## src/rtl/instr_stream_loader.sv

```systemverilog
// instr_stream_loader: buffers a host-written program and replays it into the CPU load interface (optional LOADER_CHECKSUM_EN adds cpu_sum)
module instr_stream_loader #(
  parameter int DEPTH      = 16,
  parameter int AW         = 4,
  parameter int RST_CYCLES = 1
) (
  input  logic          clk,
  input  logic          Reset,
  input  logic          wr_en,
  input  logic [31:0]   wr_data,
  input  logic          clear,
  input  logic          start,
  output logic          full,
  output logic [AW:0]   count,
  output logic          busy,
  output logic          done,
  output logic          cpu_reset,
  output logic          cpu_load,
  output logic [31:0]   cpu_instr
`ifdef LOADER_CHECKSUM_EN
  ,
  output logic [31:0]   cpu_sum
`endif
);
  localparam int PW = $clog2(RST_CYCLES + 1) + 1;
  typedef enum logic [2:0] {FILL, PRE, LOAD, POST, DONE} state_t;
  state_t         state_q, state_d;
  logic [AW:0]    count_q, count_d, rd_ptr_q, rd_ptr_d;
  logic [PW-1:0]  post_q, post_d;
  logic           cpu_reset_q, cpu_reset_d, cpu_load_q, cpu_load_d, wr_acc;
  logic [31:0]    cpu_instr_q, cpu_instr_d, word;
  logic [31:0]    mem_q [DEPTH];
  assign full      = count_q == (AW+1)'(DEPTH);
  assign count     = count_q;
  assign busy      = state_q == PRE || state_q == LOAD || state_q == POST;
  assign done      = state_q == DONE;
  assign cpu_reset = cpu_reset_q;
  assign cpu_load  = cpu_load_q;
  assign cpu_instr = cpu_instr_q;
  assign word      = mem_q[rd_ptr_q[AW-1:0]];
  // Next-state: host commands in FILL/DONE, fixed PRE/LOAD/POST sequence otherwise; cpu_* are registered from the next state
  always_comb begin
    state_d  = state_q;
    count_d  = count_q;
    rd_ptr_d = rd_ptr_q;
    post_d   = post_q;
    wr_acc   = 1'b0;
    case (state_q)
      FILL: begin
        wr_acc  = wr_en && !full && !clear;
        count_d = clear ? '0 : count_q + (AW+1)'(wr_acc);
        state_d = (!clear && start && count_d != '0) ? PRE : FILL;
      end
      PRE:  state_d = LOAD;
      LOAD: begin
        state_d = (rd_ptr_q == count_q) ? POST : LOAD;
        post_d  = PW'(RST_CYCLES - 1);
      end
      POST: begin
        state_d = (post_q == '0) ? DONE : POST;
        post_d  = post_q - PW'(1);
      end
      DONE: begin
        count_d = clear ? '0 : count_q;
        state_d = clear ? FILL : start ? PRE : DONE;
      end
      default: state_d = FILL;
    endcase
    rd_ptr_d    = state_d == PRE ? '0 : state_d == LOAD ? rd_ptr_q + (AW+1)'(1) : rd_ptr_d;
    cpu_reset_d = state_d == PRE || state_d == POST;
    cpu_load_d  = state_d == LOAD;
    cpu_instr_d = cpu_load_d ? word : '0;
  end
  // State and registered CPU-side outputs
  always_ff @(posedge clk) begin
    if (Reset) begin
      state_q     <= FILL;
      count_q     <= '0;
      rd_ptr_q    <= '0;
      post_q      <= '0;
      cpu_reset_q <= 1'b1;
      cpu_load_q  <= 1'b0;
      cpu_instr_q <= '0;
    end else begin
      state_q     <= state_d;
      count_q     <= count_d;
      rd_ptr_q    <= rd_ptr_d;
      post_q      <= post_d;
      cpu_reset_q <= cpu_reset_d;
      cpu_load_q  <= cpu_load_d;
      cpu_instr_q <= cpu_instr_d;
    end
  end
  // Program buffer; not cleared by Reset
  always_ff @(posedge clk) begin
    if (wr_acc && !Reset) mem_q[count_q[AW-1:0]] <= wr_data;
  end
`ifdef LOADER_CHECKSUM_EN
  logic [31:0] sum_q, sum_d;
  assign cpu_sum = sum_q;
  assign sum_d   = state_d == PRE ? '0 : state_d == LOAD ? sum_q + word : sum_q;
  // Running checksum of the words streamed with cpu_load high
  always_ff @(posedge clk) begin
    if (Reset) sum_q <= '0;
    else sum_q <= sum_d;
  end
`endif
endmodule

```

## config.mk

```make
export PLATFORM = ihp-sg13g2
export DESIGN_NAME = instr_stream_loader
export DESIGN_NICKNAME = d
export VERILOG_FILES = /design/src/rtl/instr_stream_loader.sv
export SDC_FILE = /design/constraint.sdc
export NUM_CORES = 1
export LEC_CHECK = 0
export ABC_AREA = 1
export ABC_CLOCK_PERIOD_IN_PS = 2100
export BUFFER_PORTS_ARGS = -buffer_cell sg13g2_buf_4
export CAP_MARGIN = 10
export CELL_PAD_IN_SITES_DETAIL_PLACEMENT = 0
export CELL_PAD_IN_SITES_GLOBAL_PLACEMENT = 2
export CORE_MARGIN = 17
export CORE_UTILIZATION = 43
export CTS_BUF_LIST = sg13g2_buf_4 sg13g2_buf_8
export CTS_CLUSTER_SIZE = 8
export DETAILED_ROUTE_END_ITERATION = 8
export GPL_ROUTABILITY_DRIVEN = 0
export PLACE_DENSITY_LB_ADDON = 0.3
export SLEW_MARGIN = 25
export SYNTH_ARGS = -nofsm -noshare
export SYNTH_HDL_FRONTEND = slang
export SYNTH_SLANG_ARGS = --single-unit
```

## constraint.sdc

```tcl
create_clock -name clk -period 2.1 [get_ports clk]
set_input_delay 0.42 -clock clk [delete_from_list [all_inputs] [get_ports clk]]
set_output_delay 0.42 -clock clk [all_outputs]
set_load 0.01 [all_outputs]
```

==> impl_metrics.tcl, run 1 <==
set metrics [dict create \
    status "complete, but fails checks" \
    failed_checks "max-fanout violations" \
    worst_ep_arrival_time_ns 2.18 \
    antenna_violations_before_repair 0 \
    placement.setup.worst_slack_ns 0.0743 \
    finalNonFillerCells 3685 \
    routed_wirelength_mm 106 \
    p_per_area_mw_per_mm2 411 \
    first_pass_grt_wire_length_mm 160 \
    synth.distinct_cells 33 \
    die-height_microns 365 \
    dp_hpwl_mm 79.4 \
    die_width_microns 365 \
    leakage_power_summed_over_all_cells_nw 3570 \
    vdd.ir_drop.worst_uv 7670 \
    synth.yosys.seq_area_share_pct 58.2 \
    grt_start_max_net_pins 17 \
    clock-sinks 561 \
    final_antenna_net_count 0 \
    floorplan.initialDensity_pct 43.4 \
    synthesis.area_per_instance_sq_um 16.9 \
    fill_cells 6329 \
    numCtsBuffers 88 \
    port-buffer-count 78 \
    post_route_drc_violation_count 0 \
    worst_setup_path_end_kind "flop" \
    finalSetupViolations 0 \
    route.vias.total 21300 \
    finalNetCount 3713 \
    tns_ns 0 \
    detail_route.iter0.violations 1041 \
    antennaDiodeCount 0 \
    wire_length_per_cell_microns 28.7 \
    layout-drive-gt1-share_pct 7.33 \
    first_global_vias 22100 \
    clock_tree_from_tritoncts "done" \
    numPlacedInstances 3586 \
    timing.max_slew.rel_slack_pct 86.9 \
    path_class "reg -> reg" \
    area.growth.synth_to_final_pct 17.2 \
    die-area_sq_mm 0.133 \
    yosysWarnings 1 \
    total_i_o_pin_count 79 \
    coreArea_sq_mm 0.109 \
    timing.fmax_mhz 520 \
    synth_cells 2795 \
    via_density_per_instance 5.77 \
    layout_setup_ws_ns 0.178 \
    num_rows 87 \
    cts.htree.levels 4 \
    netlist_area_before_placement_sq_mm 0.0472 \
    grt_setup_unrepaired "no" \
    cts.repair_timing.setup_buffer_count 0 \
    final-hold-violation-count 0 \
    yosys_most_used_dff "dfrbpq_1" \
    finished_cell_area_sq_mm 0.0553 \
    max-cap-violations 0 \
    tap_cells 0 \
    final_min_period_over_clock_period_pct 91.5 \
    finClkSkew_ns 0.0141 \
    post_layout_minimum_cycle_time_ns 1.92 \
    clockBufferDepth 3 \
    grt_util_all_layers_pct 10.3 \
    drv_fanout 1 \
    hold_path.class "in -> reg" \
    critPathRequiredTime_ns 2.36 \
    worstMarginPinSlew_ns 0.329 \
    gr_overflow_total 0 \
    placedInstanceArea_sq_mm 0.0530 \
    clkTransAtPathRegs_ns 0.03 \
    cts-root-buf "buf_8" \
    critical_path.max_fanout 8 \
    postSynthRegisterBits 561 \
    clk_latency_ns 0.39 \
    report.final.slew_viol_count 0 \
    firstDrtPassIters 5 \
    startpoint_type "flop" \
]
per-stage QoR:
| step | hold WS [ns] | total power, mW | util (%) |
|---|---|---|---|
| after CTS | 0.170 | 22.8 | 50.8 |
| after global placement | 0.275 | 16.6 | 48.7 |
| after floorplan | 0.265 | 16.1 | - |
| final | 0.217 | 22.7 | 50.9 |
| after detailed placement | 0.279 | 16.6 | 48.7 |
| after global routing | 0.154 | 23.4 | 50.9 |
cell type report:
cell class                 instances  area (sq um)  share of cell area [%]
clock inverter                     2          23.6                  0.0426
tie                              561          4070                    7.36
inverter                          72           405                   0.732
sequential                       561         27500                    49.7
multi-input combinational       1906         16600                    30.1
timing repair buffer             486          4400                    7.95
clock buffer                      97          2290                    4.14
placed cells by master, fill, tap and decap left out, types with 43 or more instances in the layout:
cell	instances
o21ai_1	576
buf_1	349
buf_8	103
inv_1	70
dfrbpq_1	561
nand2b_1	180
buf_4	98
nor2_1	43
nand2_1	612
nand3_1	225
tiehi	561
a21oi_1	114
flip-flops by register name, indices dropped and copies added (netlist names):
signal     flops
count          5
cpu_instr     32
cpu_load       1
cpu_reset      1
mem_q        512
post_q         2
rd_ptr_q       5
state_q        3
synthesized netlist by cell type (all sizes together) (2+ instances only):
library cell    n  area (sq um)
nand2         619          4510
o21ai         576          5230
dfrbpq        561         27500
buf           255          2650
nand3         225          2040
nand2b        180          1630
a21oi         133          1310
inv            72           405
nor2           46           341
a221oi         34           494
a22oi          34           369
nor2b          15           140
nor3           13           132
mux2           11           200
nand4           5          54.4
nor4            5          54.4
nand3b          3          38.1
xnor2           3          43.5
a21o            2          25.4
layer usage:
metal | part of all wire (%) | routed length (microns) | GRT usage, % | vias to the layer above
Metal4 | 1.9 | 2040 | 0.0946 | 2
Metal5 | 0.015 | 16 | 0 | -
Metal2 | 51 | 53500 | 23.8 | 9835
Metal3 | 47 | 50200 | 18.0 | 342
Metal1 | - | - | - | 11100
worst max-delay path, stage by stage (launching register included):
cell	delay, ns
dfrbpq_1	0.26
inv_1	0.20
nor2_1	0.27
buf_2	0.23
buf_1	0.25
buf_1	0.21
a22oi_1	0.11
a21oi_1	0.09
o21ai_1	0.09
a21oi_1	0.08
what timing repair did:
item | in CTS | in global routing
resized for setup | 0 | 2
hold buffers | 0 | 0
endpoints found under the setup margin | 0 | 157
final timing paths:
kind                             from                      end  slack (ns)  cells past startpoint
max          rd_ptr_q[1]$_SDFFE_PP0P_  cpu_instr[2]$_SDFF_PP0_        0.18                      9
min                        wr_data[5]    mem_q[5][5]$_DFFE_PP_        0.22                      3
min reg2reg    mem_q[8][15]$_DFFE_PP_   mem_q[8][15]$_DFFE_PP_        0.29                      2
max reg2reg  rd_ptr_q[1]$_SDFFE_PP0P_  cpu_instr[2]$_SDFF_PP0_        0.18                      9
report_power, final:
| part | internal [mW] | switching (mW) |
|---|---|---|
| logic | 0.515 | 0.925 |
| registers | 14.9 | 0.125 |
| clock network | 3.41 | 2.80 |
| total | 18.9 | 3.85 |
logic make-up (layout without fill, tap and decap cells):
family	Yosys count	after routing	share of synthesized area, %
xor gates and xnor gates	3	3	0.0923
AOI/OAI and AO/OA	779	779	15.7
muxes	11	11	0.423
other	1	561	0.0154
and+or+nand+nor	1113	1113	19.0
buffers and inverters	327	657	6.48
DFF	561	561	58.2
Note: power is estimated with default switching activity, not from simulation.
==> inputs of run 2 (changes only) <==
- CORE_MARGIN: 17 -> 24
- HOLD_SLACK_MARGIN: default -> 0.06
==> impl_metrics.tcl, run 2 (synthesis results as in run 1) <==
set metrics [dict create \
    status "complete, but fails checks" \
    failed_checks "max-fanout violations" \
    antenna_violations_before_repair 0 \
    cts.htree.levels 4 \
    die-area_sq_mm 0.144 \
    detail_route.iter0.violations 862 \
    final-hold-violation-count 0 \
    hold-worst-slack_ns 0.225 \
    layout.cells.most_common_list "nand2_1, o21ai_1, dfrbpq_1, tiehi, buf_1" \
    final_min_period_over_clock_period_pct 90.5 \
    critical-path-top-cell-by-count "nor2_1" \
    timing.fmax_mhz 526 \
    cpPeakStageDelay_ns 0.20 \
    path_class "reg -> reg" \
    grt_start_max_net_pins 17 \
    antennaDiodeCount 0 \
    grt_busiest_layer "Metal2" \
    drv_fanout 1 \
    firstDrtPassIters 5 \
    critPathLaunch "state_q[0]$_SDFF_PP0_" \
    first_global_vias 21800 \
    grt_util_all_layers_pct 9.41 \
    gr-usage-metal4_pct 0.0293 \
    port-buffer-count 78 \
    cts-root-buf "buf_8" \
    worst-path-buf-inv 5 \
    post_layout_minimum_cycle_time_ns 1.90 \
    worst_path_top_cell_family_by_delay "simple AND/OR/NAND/NOR gates" \
    report.final.slew_viol_count 0 \
    largest_reg_flops 512 \
    tns_ns 0 \
    p_per_area_mw_per_mm2 410 \
    gr_overflow_total 0 \
    vdd.ir_drop.worst_uv 11100 \
    floorplan.initialDensity_pct 43.8 \
    clock_tree_from_tritoncts "done" \
    timing.rr.start "state_q[0]$_SDFF_PP0_" \
    final_common_cell "nand2_1" \
    layout-drive-gt1-share_pct 7.99 \
    use_metal3_pct 16.3 \
    worst_ep_arrival_time_ns 2.15 \
    numCtsBuffers 88 \
    area.growth.synth_to_final_pct 17.3 \
    postCtsHoldBufs 0 \
    critical_path.max_fanout 8 \
    die_width_microns 379 \
    startpoint_type "flop" \
    final_antenna_net_count 0 \
    wire_length_per_cell_microns 28.3 \
    total_i_o_pin_count 79 \
    clkTransAtPathRegs_ns 0.03 \
    num_rows 86 \
    gr-usage-metal2_pct 21.8 \
    clockBufferDepth 3 \
    worstHoldStart "Reset" \
    leakage_power_summed_over_all_cells_nw 3490 \
    post_route_drc_violation_count 0 \
    worstMarginPinSlew_ns 0.339 \
    max-cap-violations 0 \
    post_cts_resized 0 \
    clk_latency_ns 0.39 \
    timing.max_slew.rel_slack_pct 86.5 \
    clock-sinks 561 \
    finalSetupViolations 0 \
    coreArea_sq_mm 0.108 \
    hold_path.class "in -> reg" \
    die-height_microns 379 \
    critPathSlowestCell "dfrbpq_1" \
    first_pass_grt_wire_length_mm 157 \
    routed_wirelength_mm 104 \
    worst_setup_path_end_kind "flop" \
    critPathRequiredTime_ns 2.34 \
    grt_setup_unrepaired "no" \
    dp_hpwl_mm 78.1 \
    route.vias.total 21000 \
    tap_cells 0 \
    finalNetCount 3706 \
    via_density_per_instance 5.72 \
    chain_of_cells_forming_the_critical_path "nor2_1 -> inv_1 -> nor2_1 -> nand2_2 -> or2_1 -> nor2_1 -> buf_1 -> nand3_1 -> buf_4 -> buf_1 -> buf_2 -> o21ai_1" \
    finClkSkew_ns 0.0129 \
    cts.repair_timing.setup_buffer_count 0 \
]
run 2: worst reg2reg max path, delay by kind of cell, from the launching register on:
kind	cells	stage delay (ns)
flip-flops	1	0.20
AO/OA/AOI/OAI	1	0.11
AND/OR/NAND/NOR	6	0.83
buffers and inverters	5	0.64
run 2: stage by stage:
step           utilization (%)  area, sq um  power, mW  setup slack [ns]  instances
6_report                  51.4        55400       22.7             0.199       3678
5_1_grt                   51.4        55400       23.4            0.0179       3678
4_1_cts                   51.4        55400       22.7             0.197       3678
3_5_place_dp              49.3        53100       16.6             0.141       3579
3_3_place_gp              49.3        53100       16.6             0.125       3579
2_1_floorplan                -        51300       16.1             0.352       3355
run 2: area by class of cell:
type,instances,area (sq um)
inverters,72,405
multi-input cells,1906,16600
fillers,6279,52300
flip-flops and latches,561,27500
repair buffers,479,4460
clock inverters,2,23.6
clock buffers,97,2290
tie cells,561,4070
run 2: final timing paths:
check | slack (ns) | cells past startpoint | end
min reg2reg | 0.29 | 2 | mem_q[8][29]$_DFFE_PP_
max | 0.20 | 12 | mem_q[10][8]$_DFFE_PP_
max reg2reg | 0.20 | 12 | mem_q[10][8]$_DFFE_PP_
min | 0.22 | 2 | cpu_instr[6]$_SDFF_PP0_
run 2: layer usage:
metal | up-vias | routed length (microns)
Metal3 | 257 | 48900
Metal2 | 9695 | 53800
Metal4 | 6 | 1480
Metal1 | 11100 | -
Metal5 | - | 71
run 2: power breakdown:
part / total [mW] / switching (mW) / internal [mW]
logic: 1.42 / 0.910 / 0.512
clock network: 6.21 / 2.80 / 3.41
registers: 15.1 / 0.127 / 14.9
==> inputs of run 3 (changes only) <==
- MAX_ROUTING_LAYER: default -> Metal4
==> impl_metrics.tcl, run 3 (synthesis results as in run 1) <==
set metrics [dict create \
    status "complete, but fails checks" \
    failed_checks "max-fanout violations" \
    finClkSkew_ns 0.0144 \
    post_layout_minimum_cycle_time_ns 1.93 \
    floorplan.initialDensity_pct 43.8 \
    route.vias.total 21000 \
    detail_route.iter0.violations 822 \
    cts-root-buf "buf_8" \
    grt_setup_unrepaired "no" \
    metal3_length_mm 49.0 \
    total_i_o_pin_count 79 \
    finalSetupViolations 0 \
    placement.setup.worst_slack_ns 0.141 \
    numCtsBuffers 88 \
    worstMarginPinSlew_ns 0.322 \
    total_switching_power_mw 3.83 \
    sw_frac_of_total_pct 16.9 \
    vdd.ir_drop.worst_uv 11000 \
    grt_util_all_layers_pct 13.0 \
    startpoint_type "flop" \
    clockBufferDepth 3 \
    final_antenna_net_count 0 \
    p_per_area_mw_per_mm2 410 \
    drv_fanout 1 \
    metal4_length_mm 1.47 \
    coreArea_sq_mm 0.108 \
    gr_overflow_total 0 \
    grt_start_max_net_pins 17 \
    comb_power_share_pct 6.3 \
    clkTransAtPathRegs_ns 0.03 \
    share_seq_of_total_power_pct 66.4 \
    worst-path-buf-inv 3 \
    total_power_mw 22.7 \
    timing.fmax_mhz 518 \
    hold_path.class "in -> reg" \
    layout_setup_ws_ns 0.170 \
    die-height_microns 379 \
    cts.htree.levels 4 \
    critPathRequiredTime_ns 2.35 \
    die_width_microns 379 \
    numPlacedInstances 3579 \
    antennaDiodeCount 0 \
    worst_setup_path_end_kind "flop" \
    wire_length_per_cell_microns 28.4 \
    critical-path-top-cell-by-count "nor2_1" \
    path_class "reg -> reg" \
    final-hold-violation-count 0 \
    firstDrtPassIters 5 \
    first_global_vias 21900 \
    leakage_power_summed_over_all_cells_nw 3490 \
    final_min_period_over_clock_period_pct 91.9 \
    worst_ep_arrival_time_ns 2.18 \
    tap_cells 0 \
    power.clock.fraction_pct 27.3 \
    largest_reg_flops 512 \
    fill_cells 6279 \
    area.growth.synth_to_final_pct 17.3 \
    clock-sinks 561 \
    clock_tree_from_tritoncts "done" \
    via_density_per_instance 5.71 \
    finalNetCount 3706 \
    die-area_sq_mm 0.144 \
    worst_path_top_cell_family_by_delay "simple AND/OR/NAND/NOR gates" \
    num_rows 86 \
    cts.repair_timing.setup_buffer_count 0 \
    port-buffer-count 78 \
    postCtsHoldBufs 0 \
    timing.max_slew.rel_slack_pct 87.2 \
    post_cts_resized 0 \
    dp_hpwl_mm 78.1 \
    max-cap-violations 0 \
    first_pass_grt_wire_length_mm 157 \
    routed_wirelength_mm 104 \
    layout.cells.most_common_list "nand2_1, o21ai_1, dfrbpq_1, tiehi, buf_1" \
    finalNonFillerCells 3678 \
    clk_latency_ns 0.39 \
    cpPeakStageDelay_ns 0.24 \
    layout-drive-gt1-share_pct 7.99 \
    internal-power_mw 18.9 \
    report.final.slew_viol_count 0 \
    antenna_violations_before_repair 0 \
    final_common_cell "nand2_1" \
    critPathSlowestCell "nand2_1" \
    chain_of_cells_forming_the_critical_path "nor2_1 -> inv_1 -> nor2_1 -> nand2_2 -> or2_1 -> nor2b_2 -> nand2_1 -> buf_2 -> buf_1 -> o21ai_1" \
    critical_path.max_fanout 8 \
    drt-metal2-wl_mm 54.0 \
    post_route_drc_violation_count 0 \
    tns_ns 0 \
]
run 3: cell type report:
class | count | area (sq um) | area share [%]
flip-flops and latches | 561 | 27500 | 49.6
multi-input cells | 1906 | 16600 | 30.0
repair buffers | 479 | 4460 | 8.05
tie cells | 561 | 4070 | 7.35
clock buffers | 97 | 2290 | 4.13
inverters | 72 | 405 | 0.731
clock inverters | 2 | 23.6 | 0.0426
run 3: metal layers:
layer   GRT usage [%]  share of wire (%)  up-vias
Metal2           21.9                 52     9681
Metal1              -                  -    11100
Metal4         0.0293                1.4        0
Metal5              -                  0        -
Metal3           16.2                 47      250
run 3: worst paths after layout:
kind / startpoint / endpoint / slack (ns) / cells past startpoint
max: state_q[0]$_SDFF_PP0_ / mem_q[3][22]$_DFFE_PP_ / 0.17 / 10
min: Reset / cpu_instr[6]$_SDFF_PP0_ / 0.23 / 2
max reg2reg: state_q[0]$_SDFF_PP0_ / mem_q[3][22]$_DFFE_PP_ / 0.17 / 10
min reg2reg: mem_q[12][0]$_DFFE_PP_ / mem_q[12][0]$_DFFE_PP_ / 0.29 / 2
run 3: power by group through the flow:
stage | registers, mW | logic (mW) | clock network (mW)
finish | 15.1 | 1.42 | 6.20
global route | 15.1 | 1.61 | 6.67
CTS | 15.1 | 1.41 | 6.26
detailed placement | 15.2 | 1.40 | 0
global placement | 15.2 | 1.39 | 0
floorplan | 15.2 | 0.969 | 0
run 3: per-stage QoR:
stage	hold slack, ns	util (%)	area, sq um
after floorplan	0.265	-	51300
after global placement	0.275	49.3	53100
after detailed placement	0.279	49.3	53100
after CTS	0.156	51.4	55400
after global routing	0.152	51.4	55400
final	0.227	51.4	55400
